===== config.mk =====
export PLATFORM = ihp-sg13g2
export DESIGN_NAME = module_planificador_tx
export DESIGN_NICKNAME = d
export VERILOG_FILES = /design/src/rtl/module_planificador_tx.sv
export SDC_FILE = /design/constraint.sdc
export NUM_CORES = 1
export LEC_CHECK = 0
export BUFFER_PORTS_ARGS = -buffer_cell sg13g2_buf_2
export CORE_ASPECT_RATIO = 0.9
export CORE_MARGIN = 20
export CORE_UTILIZATION = 45
export DETAILED_ROUTE_END_ITERATION = 10
export HOLD_SLACK_MARGIN = 0.12
export PLACE_DENSITY_LB_ADDON = 0.1
export SLEW_MARGIN = 20
export SYNTH_ARGS = -nofsm -noshare
export SYNTH_HDL_FRONTEND = slang
export SYNTH_SLANG_ARGS = --single-unit

===== constraint.sdc =====
create_clock -name clk -period 2.4 [get_ports clk]
set_input_delay 0.72 -clock clk [delete_from_list [all_inputs] [get_ports clk]]
set_output_delay 0.72 -clock clk [all_outputs]
set_load 0.01 [all_outputs]

===== src/rtl/module_planificador_tx.sv =====


module module_planificador_tx_chk (
    input logic clk,
    input logic rst,
    input logic req_a_ready,
    input logic req_b_ready,
    input logic tx_serial,
    input logic tx_ocupado
);

    a_ready_exclusive: assert property (@(posedge clk) !(req_a_ready && req_b_ready));

    a_ready_only_idle: assert property (@(posedge clk)
        (req_a_ready || req_b_ready) |-> (!tx_ocupado && !rst));

    a_idle_line_high: assert property (@(posedge clk) disable iff (rst)
        !tx_ocupado |-> tx_serial);

endmodule

module module_planificador_tx #(
    parameter int BIT_DIV = 4
) (
    input  logic       clk,
    input  logic       rst,
    input  logic       req_a_valid,
    input  logic [3:0] req_a_datos,
    output logic       req_a_ready,
    input  logic       req_b_valid,
    input  logic [3:0] req_b_datos,
    output logic       req_b_ready,
    output logic [3:0] cod_datos_in,
    input  logic [6:0] cod_datos_cod,
    output logic       tx_serial,
    output logic       tx_ocupado,
    output logic       tx_origen
);

    localparam logic [7:0] DIV_LAST = 8'(BIT_DIV - 1);
    localparam logic [2:0] LAST_BIT = 3'd6;

    typedef enum logic [2:0] {
        IDLE  = 3'd0,
        CARGA = 3'd1,
        START = 3'd2,
        DATOS = 3'd3,
        STOP  = 3'd4
    } estado_t;

    estado_t    state_r;
    estado_t    state_next_s;
    logic       prio_r;
    logic       prio_next_s;
    logic [3:0] cod_datos_in_r;
    logic [3:0] cod_datos_in_next_s;
    logic       tx_origen_r;
    logic       tx_origen_next_s;
    logic       tx_serial_r;
    logic       tx_serial_next_s;
    logic       tx_ocupado_r;
    logic [6:0] shift_r;
    logic [6:0] shift_next_s;
    logic [2:0] bit_cnt_r;
    logic [2:0] bit_cnt_next_s;
    logic [7:0] div_r;
    logic [7:0] div_next_s;
    logic       grant_s;
    logic       grant_b_s;
    logic       div_end_s;

    assign div_end_s = (div_r == DIV_LAST);

    // Arbiter: a lone requester wins; on contention prio picks (0 = A, 1 = B)
    always_comb begin
        grant_s   = 1'b0;
        grant_b_s = 1'b0;
        if ((state_r == IDLE) && !rst) begin
            if (req_a_valid && req_b_valid) begin
                grant_s   = 1'b1;
                grant_b_s = prio_r;
            end else if (req_a_valid) begin
                grant_s   = 1'b1;
                grant_b_s = 1'b0;
            end else if (req_b_valid) begin
                grant_s   = 1'b1;
                grant_b_s = 1'b1;
            end else begin
                grant_s   = 1'b0;
                grant_b_s = 1'b0;
            end
        end else begin
            grant_s   = 1'b0;
            grant_b_s = 1'b0;
        end
    end

    // Ready is the grant itself so the handshake completes in the same cycle
    always_comb begin
        req_a_ready = grant_s & ~grant_b_s;
        req_b_ready = grant_s & grant_b_s;
    end

    // Next-state and datapath; tx_serial is computed one cycle ahead so the
    // registered line lines up with the state it belongs to
    always_comb begin
        state_next_s        = state_r;
        prio_next_s         = prio_r;
        cod_datos_in_next_s = cod_datos_in_r;
        tx_origen_next_s    = tx_origen_r;
        tx_serial_next_s    = tx_serial_r;
        shift_next_s        = shift_r;
        bit_cnt_next_s      = bit_cnt_r;
        div_next_s          = div_r;
        case (state_r)
            IDLE: begin
                tx_serial_next_s = 1'b1;
                if (grant_s) begin
                    state_next_s        = CARGA;
                    prio_next_s         = ~grant_b_s;
                    cod_datos_in_next_s = grant_b_s ? req_b_datos : req_a_datos;
                    tx_origen_next_s    = grant_b_s;
                end else begin
                    state_next_s = IDLE;
                end
            end
            CARGA: begin
                shift_next_s     = cod_datos_cod;
                bit_cnt_next_s   = 3'd0;
                div_next_s       = 8'd0;
                tx_serial_next_s = 1'b0;
                state_next_s     = START;
            end
            START: begin
                if (div_end_s) begin
                    div_next_s       = 8'd0;
                    tx_serial_next_s = shift_r[0];
                    state_next_s     = DATOS;
                end else begin
                    div_next_s = div_r + 8'd1;
                end
            end
            DATOS: begin
                if (div_end_s) begin
                    div_next_s = 8'd0;
                    if (bit_cnt_r == LAST_BIT) begin
                        tx_serial_next_s = 1'b1;
                        state_next_s     = STOP;
                    end else begin
                        bit_cnt_next_s   = bit_cnt_r + 3'd1;
                        shift_next_s     = {1'b0, shift_r[6:1]};
                        tx_serial_next_s = shift_r[1];
                    end
                end else begin
                    div_next_s = div_r + 8'd1;
                end
            end
            STOP: begin
                tx_serial_next_s = 1'b1;
                if (div_end_s) begin
                    div_next_s   = 8'd0;
                    state_next_s = IDLE;
                end else begin
                    div_next_s = div_r + 8'd1;
                end
            end
            default: begin
                state_next_s     = IDLE;
                tx_serial_next_s = 1'b1;
                div_next_s       = 8'd0;
                bit_cnt_next_s   = 3'd0;
            end
        endcase
    end

    // State and datapath registers; reset aborts any frame in flight
    always_ff @(posedge clk) begin
        if (rst) begin
            state_r        <= IDLE;
            prio_r         <= 1'b0;
            cod_datos_in_r <= 4'd0;
            tx_origen_r    <= 1'b0;
            tx_serial_r    <= 1'b1;
            tx_ocupado_r   <= 1'b0;
            shift_r        <= 7'd0;
            bit_cnt_r      <= 3'd0;
            div_r          <= 8'd0;
        end else begin
            state_r        <= state_next_s;
            prio_r         <= prio_next_s;
            cod_datos_in_r <= cod_datos_in_next_s;
            tx_origen_r    <= tx_origen_next_s;
            tx_serial_r    <= tx_serial_next_s;
            tx_ocupado_r   <= (state_next_s != IDLE);
            shift_r        <= shift_next_s;
            bit_cnt_r      <= bit_cnt_next_s;
            div_r          <= div_next_s;
        end
    end

    assign cod_datos_in = cod_datos_in_r;
    assign tx_origen    = tx_origen_r;
    assign tx_serial    = tx_serial_r;
    assign tx_ocupado   = tx_ocupado_r;

    module_planificador_tx_chk u_chk (
        .clk         (clk),
        .rst         (rst),
        .req_a_ready (req_a_ready),
        .req_b_ready (req_b_ready),
        .tx_serial   (tx_serial),
        .tx_ocupado  (tx_ocupado)
    );

endmodule


# [Yosys cells after proc, flatten, opt, wreduce, memory -nomap -nowiden]
# Index checks and enable logic that the tools add are counted.
[word_totals] regBits=29 word_cells=62 out_inout_bits=9
[op_classes] n_eq_ne=9 n_addsub=2 n_bitwise=4 reduce_logical=12 mux=26
[ops] cell="$mux W3" count=6
[ops] cell="$pmux W8 S2" count=1
[ops] cell="$pmux W3 S5" count=1
[ops] cell="$mux W7" count=2
[ops] cell="$pmux W7 S2" count=1
[ops] cell="$mux W1" count=11
[ops] cell="$add A8 B1 Y8 const B" count=1
[ops] cell="$eq A8 B2 Y1 const B" count=1
[ops] cell="$mux W8" count=1
[ops] cell="$eq A3 B2 Y1 const B" count=2
[ops] cell="$eq A3 B3 Y1 const B" count=2
[ops] cell="$ne A2 B2 Y1 const B" count=3
[ops] cell="$pmux W3 S2" count=1
[ops] cell="$reduce_and A3 Y1" count=2
[ops] cell="$reduce_or A3 Y1" count=2
[ops] cell="$mux W4" count=1
[ops] cell="$reduce_and A2 Y1" count=2
[ops] cell="$add A3 B1 Y3 const B" count=1
[ops] cell="$eq A3 B1 Y1 const B" count=1
[ops] cell="$logic_not A3 Y1" count=1
[ops] cell="$pmux W1 S3" count=1
[ops] cell="$reduce_bool A3 Y1" count=1
[ops] cell="$and A1 B1 Y1" count=2
[ops] cell="$logic_and A1 B1 Y1" count=2
[ops] cell="3 further kinds" count=4

# [Longest topological paths before layout]
# Gate-level depths: netlist of run 1.
[depth] ltp_word=7 ltp_mapped=6 depth_no_buf=4

# [Worst setup path after synthesis of run 1]
# No wires, ideal clock.
[synth_timing] kind="input to output" start="input port rst" end="output port req_a_ready" required_time_ns=1.680 arrival_ns=1.352 path_stages=5 path_buffers=2 slack_ns=0.328 path_cell_list="buf_2 -> nor4_1 -> and2_1 -> buf_1 -> and2_1"
[synth_between] elab_chain_cells=5 elab_cells_between_ends=6
[synth_rtl] item="start, declared" line="26" source="input logic rst,"
[synth_rtl] item="$logic_not A1 Y1 *" line="78" source="if ((state_r == IDLE) && !rst) begin"
[synth_rtl] item="$logic_and A1 B1 Y1 *" line="78"
[synth_rtl] item="$mux W1" line="78"
[synth_rtl] item="$not A1 Y1" line="100" source="req_a_ready = grant_s & ~grant_b_s;"
[synth_rtl] item="$and A1 B1 Y1 *" line="100"
[synth_rtl] item="end, declared" line="29" source="output logic req_a_ready,"
# Every way passes the cells marked *; elsewhere a longest branch is shown, timed or not.

# [Final worst setup path of run 1]
# Ends and elaborated chain as after synthesis.

==> results by group, run 1 <==
CTS
  • CTS tree: built
  • Setup Buffers After CTS: 0
  • CTS clk-pin slew, worst paths: 0.04 ns
  • Htree depth: 3
  • CTS Hold Bufs: 0
  • CTS Sinks: 29
  • Clock Root Buffer: buf_4
  • Clock Latency Late Sink: 0.22 ns
  • Clock Path Buffers: 2
  • CTS buffer count: 9
  • Resized Gates After CTS: 0

Critical path
  • Crit end category: output pin
  • CP max stage cell: and2_1
  • Critical Path Max Stage Delay: 0.23 ns
  • Critical path peak fanout: 8
  • Kind of critical path: in2out
  • CP cell instances: buf_2 -> nor4_1 -> and2_1 -> and2_1 -> buf_2
  • Worst Setup Start Kind: input port
  • Data required time of the worst path: 1.68 ns
  • R2r worst-path depth: 4
  • Worst Path Arrival: approximately 1.4 ns

Synth
  • Distinct cells, synth: 32
  • Post-synth top cells: dfrbpq_1, nand2_1, nor3_1, nand3_1
  • Mapped Cells: ~180
  • Ys flop type: dfrbpq_1
  • Synth warnings: 1
  • Top cell type's share of synthesized area: between 40% and 50%
  • Post-synthesis sequential area ratio: 49.6%
  • Cell with the most instances after synthesis: dfrbpq_1
  • Synth Register Bits: 29
  • Syn_area_per_cell: 15.8 µm²
  • Synth area leaders: dfrbpq_1, nor3_1, nand3_1
  • Biggest area consumer among synthesized cells: dfrbpq_1
  • Syn Std Cell Area: 0.00286 mm²

Cells and area
  • Final non-filler cell total: approximately 250
  • Synth-to-Final Area Change: 20.9%
  • Fillers: 344
  • # diodes: 0
  • Fraction of layout cells with a size suffix above 1: 16.9%
  • Final net count: 267

GRT
  • Remaining global-route overflow: 0
  • Metal4 usage: 0%
  • Top Usage Layer GRT: Metal2
  • First-pass GRT wire length: around 8 mm
  • Number of global-route vias before repair: 1330
  • Initial antenna violation count: 0
  • Grt Metal3 use: 6.84%
  • Largest net degree at the start of global routing: 9
  • Total GRT Usage: 5.04%
  • Metal2 usage: 14.3%

Floorplan
  • Starting Density: 47.7%
  • Die Y: 116 µm
  • # IOs: 28
  • Die area: between 0.01 and 0.015 mm²
  • Tap Cells: 0
  • Die Span X: 124 µm
  • Core Box Area: around 0.006 mm²
  • Row count: 19

Timing
  • Final setup viols: 0
  • Final Hold Vio Count: 0
  • Max Clock Freq: 465 MHz
  • Relative slew slack: roughly nine tenths
  • Clock Skew: 0.00519 ns
  • Crit path time final: 2.15 ns
  • Pins over their fanout limit: 0
  • Max Slew Vio Count: 0
  • Final period util: 89.6%
  • Unrepaired setup endpoints after global routing: false
  • Worst Max-Slew Pin Slew: just under 0.3 ns
  • Total Neg Setup Slack: 0 ns

Hold path
  • Hold Path Class: reg2reg
  • Hold-critical path depth: 2

Run status
  • Outcome: completed

Routing
  • Drt wl/cell: 20.4 µm
  • Drt drc: 0
  • DR pass1 iterations: 4
  • Total wire length: between 5 and 6 mm
  • Routed vias: 1374
  • Vias per Instance: about 5.5
  • ANT nets after route: 0
  • DRT iter0 DRCs: 66

Place
  • Detail Placement HPWL: 4.14 mm
  • Placer Congestion: 0.464
  • Placed Instances: approximately 240
  • Buffers added on ports: 27

Flow run
  • Max-cap violation count: 0

Pwr
  • Peak VDD IR: 2350 µV
  • Pleak: 0.170 µW
  • Pwr per Cell Area: around 320 mW/mm²
cell type report:
cell class	instances	area [µm²]	share of cell area (%)
flip-flops and latches	29	1420	41.0
multi-input cells	129	1290	37.4
repair buffers	38	325	9.38
tie cells	29	210	6.08
clock buffers	9	131	3.77
inverters	12	65.3	1.89
clock inverters	3	16.3	0.472
metal layers:
layer / routed length (µm) / vias up / share of wire (%)
Metal1: - / 764 / -
Metal2: 3110 / 589 / 61
Metal3: 1900 / 21 / 37
Metal4: 70 / 0 / 1.4
Metal5: 0 / - / 0
critical path: cells and delay by family:
kind / cells / cell delay (ns)
buffers and inverters: 2 / 0.16
and+or+nand+nor: 3 / 0.54
cell families after synthesis:
group / synth area share, %
AOI/OAI and AO/OA: 10.9
DFF: 49.6
muxes: 0.634
xor gates and xnor gates: 2.03
buffers and inverters: 4.94
other: 0.253
and+or+nand+nor: 31.6
worst paths after layout:
| kind | end | slack [ns] | startpoint |
|---|---|---|---|
| min | shift_r[4]$_SDFFE_PP0P_ | 0.31 | shift_r[4]$_SDFFE_PP0P_ |
| min reg2reg | shift_r[4]$_SDFFE_PP0P_ | 0.31 | shift_r[4]$_SDFFE_PP0P_ |
| max reg2reg | shift_r[3]$_SDFFE_PP0P_ | 1.14 | div_r[5]$_SDFFE_PP0N_ |
| max | req_a_ready | 0.25 | rst |
flip-flops by register name, summed over array words and instances, names as in the netlist:
signal / count
div_r: 8
state_r: 3
bit_cnt_r: 3
cod_datos_in: 4
prio_r: 1
tx_serial: 1
shift_r: 7
tx_origen: 1
tx_ocupado: 1
through the flow:
stage	utilization [%]	total power [µW]	hold slack, ns	setup WS (ns)	area (µm²)
floorplan	-	799	0.279	0.328	3070
global placement	55.3	839	0.286	0.280	3310
detailed placement	55.3	844	0.299	0.254	3310
CTS	57.7	1100	0.309	0.253	3460
global route	57.7	1140	0.321	0.177	3460
finish	57.7	1090	0.306	0.250	3460
power by group:
group	total [µW]	internal, µW	switching [µW]
Combinational	123	53.9	69.0
Clock	254	140	114
Sequential	714	700	13.7
placed cells by master, fill, tap and decap left out, drive strengths merged:
master / n
buf: 47
dfrbpq: 29
tiehi: 29
inv: 15
nor3: 15
nand2: 14
nand3: 13
nor2: 13
a21oi: 12
or2: 9
and2: 7
a221oi: 7
nor4: 7
or3: 5
xnor2: 4
a21o: 4
o21ai: 3
nor2b: 3
nand2b: 3
and3: 2
nand4: 2
nand3b: 2
a22oi: 2
mux2: 1
or4: 1
Note: power is estimated with default switching activity, not from simulation.
==> run 2: changes to the inputs <==
--- a/config.mk
+++ b/config.mk
@@ -12,6 +12,7 @@
 export DETAILED_ROUTE_END_ITERATION = 10
 export HOLD_SLACK_MARGIN = 0.12
 export PLACE_DENSITY_LB_ADDON = 0.1
+export SETUP_SLACK_MARGIN = 0.4
 export SLEW_MARGIN = 20
 export SYNTH_ARGS = -nofsm -noshare
 export SYNTH_HDL_FRONTEND = slang
==> run 2 against run 1 <==
Compared with the run above:
- critical path depth unchanged
- sequential cell count unchanged
- clock-buffer cell count is the same
- combinational power grew 5%
- design area increased by 2.0%
- clock power is essentially flat
- critical endpoint unchanged
- largest power group unchanged
==> results by group, run 2 (synthesis gave the netlist of run 1 again) <==
Run status
  • Outcome: completed

Timing
  • Clock Skew: 0.00208 ns (-0.00311 ns)
  • Max Slew Vio Count: 0 (unchanged)
  • Unrepaired setup endpoints after global routing: true
  • Total Neg Setup Slack: 0 ns (unchanged)
  • Final period util: 82.7% (-6.9 points)
  • Crit path time final: 1.98 ns (-0.167 ns)
  • Final setup viols: 0 (unchanged)
  • Final Hold Vio Count: 0 (unchanged)
  • Worst hold slack: 0.303 ns (-0.00320 ns)
  • Relative slew slack: 88.1% (-0.23 points)
  • Post-route setup slack: 0.416 ns (+0.167 ns)
  • Pins over their fanout limit: 0 (unchanged)
  • Worst Max-Slew Pin Slew: 0.298 ns (+0.00565 ns)
  • Max Clock Freq: 504 MHz (+8.4%)

Critical path
  • Critical path's top delay family: simple AND/OR/NAND/NOR gates
  • Worst Setup Start Kind: input port
  • Critical path peak fanout: 3 (-5)
  • Data required time of the worst path: 1.68 ns (about the same)
  • Crit end category: output pin
  • CP Buf/Inv Count: 2 (unchanged)
  • Kind of critical path: in2out
  • Worst Path Arrival: 1.26 ns (-0.17 ns)
  • CP max stage cell: nor4_2
  • CP cell instances: buf_16 -> nor4_2 -> and2_2 -> and2_1 -> buf_2
  • Critical Path Max Stage Delay: 0.17 ns (-0.06 ns)

Routing
  • ANT nets after route: 0 (unchanged)
  • Drt wl/cell: 20.0 µm (-2.0%)
  • Vias per Instance: 5.58 (+1.0%)
  • Routed vias: 1405 (+2.3%)
  • Total wire length: 5.04 mm (-0.81%)
  • DR pass1 iterations: 4 (unchanged)
  • Drt drc: 0 (unchanged)
  • DRT iter0 DRCs: 54 (-18%)

Floorplan
  • Starting Density: 47.7% (unchanged)
  • Core Box Area: 0.00600 mm² (unchanged)
  • Tap Cells: 0 (unchanged)
  • Row count: 19 (unchanged)
  • Die Y: 116 µm (unchanged)
  • Die area: 0.0144 mm² (unchanged)
  • # IOs: 28 (unchanged)
  • Die Span X: 124 µm (unchanged)

CTS
  • Htree depth: 3 (unchanged)
  • Clock Root Buffer: buf_4
  • CTS Hold Bufs: 0 (unchanged)
  • Clock Path Buffers: 2 (unchanged)
  • CTS buffer count: 9 (unchanged)
  • CTS Sinks: 29 (unchanged)
  • CTS clk-pin slew, worst paths: 0.04 ns (about the same)
  • Clock Latency Late Sink: 0.22 ns (about the same)
  • CTS tree: built

Cells and area
  • Fraction of layout cells with a size suffix above 1: 17.9% (+0.99 points)
  • Biggest register: div_r
  • Max reg flops: 8 (unchanged)
  • Commonest non-fill, non-tap cells in the layout: dfrbpq_1, tiehi, buf_2, inv_1
  • # diodes: 0 (unchanged)
  • Final net count: 270 (+1.1%)
  • Synth-to-Final Area Change: 23.4%

GRT
  • First-pass GRT wire length: 8.47 mm (+6.0%)
  • Remaining global-route overflow: 0 (unchanged)
  • Number of global-route vias before repair: 1434 (+7.8%)
  • Largest net degree at the start of global routing: 9 (unchanged)
  • Total GRT Usage: 5.22% (+0.18 points)
  • Initial antenna violation count: 0 (unchanged)

Pwr
  • Peak VDD IR: 1720 µV (-27%)
  • Pwr per Cell Area: 311 mW/mm² (-1.2%)
  • Pleak: 0.171 µW (+0.59%)

Hold path
  • Hold Path Class: reg2reg

Flow run
  • Max-cap violation count: 0 (unchanged)

Place
  • Placer Congestion: 0.515 (+11%)
  • Detail Placement HPWL: 3.99 mm (-3.8%)
  • Dpl ws: 0.312 ns (+0.0577 ns)
  • Buffers added on ports: 27 (unchanged)
-- run 2: cell types whose count changed in the layout (fill, tap and decap cells not counted) --
cell	previous run	this run
buf_16	0	1
buf_2	27	26
nor4_2	1	2
buf_1	11	14
and2_1	7	6
and3_1	2	1
and2_2	0	1
and3_2	0	1
nor4_1	6	5
-- run 2: cell type report --
class	instances	area [µm²]
fill	317	2470
tie	29	210
sequential	29	1420
clock buffer	9	131
clock inverter	3	16.3
multi-input combinational	129	1310
inverter	12	65.3
timing repair buffer	41	383
-- run 2: timing repair --
action	4_1_cts	5_1_grt
pin swaps	2	2
setup buffers	2	3
endpoints found under the setup margin	2	1
resized for setup	2	3
gates cloned	0	0
-- run 2: layer usage --
| layer | routed length, µm | up-vias | share of wire [%] | track usage [%] |
|---|---|---|---|---|
| Metal5 | 0 | - | 0 | 0 |
| Metal4 | 78 | 0 | 1.5 | 0 |
| Metal3 | 2160 | 22 | 43 | 7.96 |
| Metal2 | 2800 | 618 | 56 | 13.6 |
| Metal1 | - | 765 | - | - |
-- run 2: final timing paths --
kind	start	endpoint	slack [ns]	cells past startpoint
setup reg to reg	div_r[5]$_SDFFE_PP0N_	shift_r[0]$_SDFFE_PP0P_	1.15	4
setup / recovery	rst	req_a_ready	0.42	5
hold / removal	shift_r[4]$_SDFFE_PP0P_	shift_r[3]$_SDFFE_PP0P_	0.30	2
hold reg to reg	shift_r[4]$_SDFFE_PP0P_	shift_r[3]$_SDFFE_PP0P_	0.30	2
-- run 2: worst register-to-register path, stage by stage, from the launching register on --
cell and delay, ns:
dfrbpq_1 0.22, nor4_2 0.19, nand4_1 0.29, a21o_2 0.25, a221oi_1 0.16
-- run 2: through the flow --
stage	area, µm²	utilization, %	instances	total power [µW]
finish	3530	58.9	252	1100
global route	3530	58.9	252	1150
floorplan	3080	-	209	800
detailed placement	3310	55.2	235	843
CTS	3470	57.9	249	1100
global placement	3310	55.2	235	840
-- run 2: where the power goes --
group	internal (µW)	total [µW]	switching, µW
Sequential	700	713	13.6
Combinational	59.0	129	69.9
Clock	140	257	117
==> run 3: changes to the inputs <==
--- a/config.mk
+++ b/config.mk
@@ -5,6 +5,7 @@
 export SDC_FILE = /design/constraint.sdc
 export NUM_CORES = 1
 export LEC_CHECK = 0
+export ABC_AREA = 1
 export BUFFER_PORTS_ARGS = -buffer_cell sg13g2_buf_2
 export CORE_ASPECT_RATIO = 0.9
 export CORE_MARGIN = 20
==> constraint.sdc (replaced) <==
create_clock -name clk -period 1.6 [get_ports clk]
set_input_delay 0.48 -clock clk [delete_from_list [all_inputs] [get_ports clk]]
set_output_delay 0.48 -clock clk [all_outputs]
set_load 0.01 [all_outputs]
==> run 3 against run 2 <==
Compared with the run above:
- critical path depth up 1
- cell count is 15% higher
- sequential power is 47% higher
- highest routed layer unchanged
- setup slack lost 0.22 ns
- utilization up 0.81 points
- die area rose by 2.6%
- critical path type is now reg2out
==> results by group, run 3 <==
Run status
  • Outcome: completed

Hold path
  • Hold-critical path depth: 2 (unchanged)
  • Hold Path Class: reg2reg

GRT
  • Largest net degree at the start of global routing: 9 (unchanged)
  • Number of global-route vias before repair: 1541 (+7.5%)
  • Total GRT Usage: 5.48% (+0.26 points)
  • First-pass GRT wire length: 8.78 mm (+3.6%)
  • Initial antenna violation count: 0 (unchanged)
  • Remaining global-route overflow: 0 (unchanged)

Synth
  • Top cell type's share of synthesized area: 47.7% (-1.9 points)
  • Post-synth top cells: dfrbpq_1, nor2_1, nand2_1, a21oi_1, inv_1
  • Syn Std Cell Area: 0.00298 mm² (+4.0%)
  • Distinct cells, synth: 25 (-22%)
  • Synth warnings: 1 (unchanged)
  • Synth area leaders: dfrbpq_1, nor2_1, nand2_1
  • Syn_area_per_cell: 14.2 µm² (-9.9%)
  • Synth Register Bits: 29 (unchanged)
  • Post-synthesis sequential area ratio: 47.7% (-1.9 points)
  • Cell with the most instances after synthesis: dfrbpq_1
  • Biggest area consumer among synthesized cells: dfrbpq_1
  • Ys flop type: dfrbpq_1
  • Mapped Cells: 209 (+15%)

CTS
  • CTS clk-pin slew, worst paths: 0.04 ns (about the same)
  • CTS Sinks: 29 (unchanged)
  • Clock Path Buffers: 2 (unchanged)
  • CTS Hold Bufs: 0 (unchanged)
  • Clock Root Buffer: buf_4
  • CTS tree: built
  • Htree depth: 3 (unchanged)
  • Clock Latency Late Sink: 0.22 ns (about the same)
  • CTS buffer count: 9 (unchanged)

Timing
  • Pins over their fanout limit: 0 (unchanged)
  • Max Slew Vio Count: 0 (unchanged)
  • Total Neg Setup Slack: 0 ns (unchanged)
  • Final period util: 87.8%
  • Final Hold Vio Count: 0 (unchanged)
  • Worst Max-Slew Pin Slew: 0.203 ns (-0.0947 ns)
  • Max Clock Freq: about 700 MHz
  • Final setup viols: 0 (unchanged)
  • Clock Skew: 0.00770 ns (+0.00562 ns)
  • Crit path time final: 1.41 ns
  • Unrepaired setup endpoints after global routing: true
  • Relative slew slack: 91.9% (+3.8 points)

Pwr
  • Total power: 1630 µW (+48%)
  • Pwr per Cell Area: 445 mW/mm² (+43%)
  • Peak VDD IR: 4460 µV (+160%)
  • Pleak: 0.166 µW (-2.9%)

Floorplan
  • # IOs: 28 (unchanged)
  • Die Y: 117 µm (+1.3%)
  • Starting Density: 48.5% (+0.79 points)
  • Row count: 19 (unchanged)
  • Tap Cells: 0 (unchanged)
  • Core Box Area: 0.00614 mm² (+2.3%)
  • Die Span X: 126 µm (+1.3%)
  • Die area: 0.0147 mm² (+2.6%)

Cells and area
  • Fraction of layout cells with a size suffix above 1: 24.7% (+6.9 points)
  • # diodes: 0 (unchanged)
  • Final net count: 309 (+14%)
  • Biggest register: div_r
  • Commonest non-fill, non-tap cell in the layout: tiehi
  • Commonest non-fill, non-tap cells in the layout: tiehi, nor2_1, buf_2, dfrbpq_1, nand2_1
  • Max reg flops: 8 (unchanged)
  • Finished Cell Area: 0.00366 mm² (+3.7%)
  • Fin util: 59.7% (+0.81 points)
  • Synth-to-Final Area Change: 23.0%

Critical path
  • Worst Path Arrival: 0.93 ns (-0.33 ns)
  • Crit end category: output pin
  • Critical path peak fanout: 3 (unchanged)
  • Worst Setup Start Kind: flop
  • R2r worst-path depth: 9 (+5)
  • Data required time of the worst path: 1.12 ns (-0.56 ns)
  • Kind of critical path: reg2out

Routing
  • Vias per Instance: 5.09 (-8.7%)
  • DRT iter0 DRCs: 58 (+7.4%)
  • Total wire length: 5.36 mm (+6.4%)
  • Drt drc: 0 (unchanged)
  • Drt wl/cell: 18.4 µm (-7.9%)
  • DR pass1 iterations: 4 (unchanged)
  • Routed vias: 1482 (+5.5%)
  • ANT nets after route: 0 (unchanged)

Place
  • Buffers added on ports: 27 (unchanged)
  • Placer Congestion: 0.528 (+2.5%)
  • Detail Placement HPWL: 3.94 mm (-1.1%)
  • Placed Area: 0.00341 mm² (+3.1%)

Flow run
  • Max-cap violation count: 0 (unchanged)
[run 3: changes by cell type after synthesis, sizes merged, moves of 8 or more]
| cell | previous run | this run |
|---|---|---|
| a21oi | 12 | 20 |
| inv | 12 | 25 |
| nand2 | 14 | 37 |
| nor2 | 13 | 40 |
| nor2b | 3 | 15 |
| nor3 | 15 | 5 |
| or2 | 9 | 0 |
[run 3: final timing paths]
kind	start	to	slack, ns
hold reg to reg	shift_r[6]$_SDFFE_PP0P_	shift_r[6]$_SDFFE_PP0P_	0.31
setup reg to reg	state_r[1]$_SDFF_PP0_	shift_r[5]$_SDFFE_PP0P_	0.46
hold / removal	shift_r[6]$_SDFFE_PP0P_	shift_r[6]$_SDFFE_PP0P_	0.31
setup / recovery	state_r[0]$_SDFF_PP0_	req_a_ready	0.19
[run 3: timing repair]
item	CTS	global route
pin swaps	5	5
setup buffers	7	5
setup endpoints to repair	7	12
resized for setup	2	3
[run 3: routing by layer]
layer | up-vias | share of wire, % | track usage, % | wire length (µm)
Metal4 | 0 | 1.4 | 0 | 73
Metal1 | 831 | - | - | -
Metal5 | - | 0 | 0 | 0
Metal3 | 21 | 47 | 9.60 | 2540
Metal2 | 630 | 51 | 12.6 | 2750
[run 3: logic make-up (layout without fill, tap and decap cells)]
logic type	after synthesis	count (layout)	share of synthesized area, %
other cells	1	29	0.244
simple gates	116	116	33.8
xor+xnor	1	1	0.488
buf+inv	30	84	7.50
compound gates	32	32	10.2
flops	29	29	47.7
[run 3: metrics by stage]
step / std cells / setup WS (ns) / hold slack (ns)
global placement: 267 / 0.152 / 0.301
floorplan: 237 / 0.299 / 0.280
finish: 291 / 0.195 / 0.306
detailed placement: 267 / 0.133 / 0.303
CTS: 286 / 0.168 / 0.313
global route: 291 / 0.122 / 0.336
[run 3: power breakdown]
group          total, µW  internal [µW]  switching (µW)
Clock                400            211             189
Combinational        184           78.5             105
Sequential          1050           1030            13.8
[run 3: cell type report]
type                            count  area (µm²)
Sequential cell                    29        1420
Multi-Input combinational cell    149        1330
Tie cell                           29         210
Inverter                           25         149
Clock inverter                      3        16.3
Fill cell                         366        2470
Timing Repair Buffer               47         399
Clock buffer                        9         131
[run 3: worst max-delay path: stages, from the launching register on]
cell and delay, ns:
dfrbpq_2 0.19, nor2_2 0.08, inv_2 0.04, nor2_2 0.09, nand3_1 0.13, nor2_2 0.07, buf_2 0.09
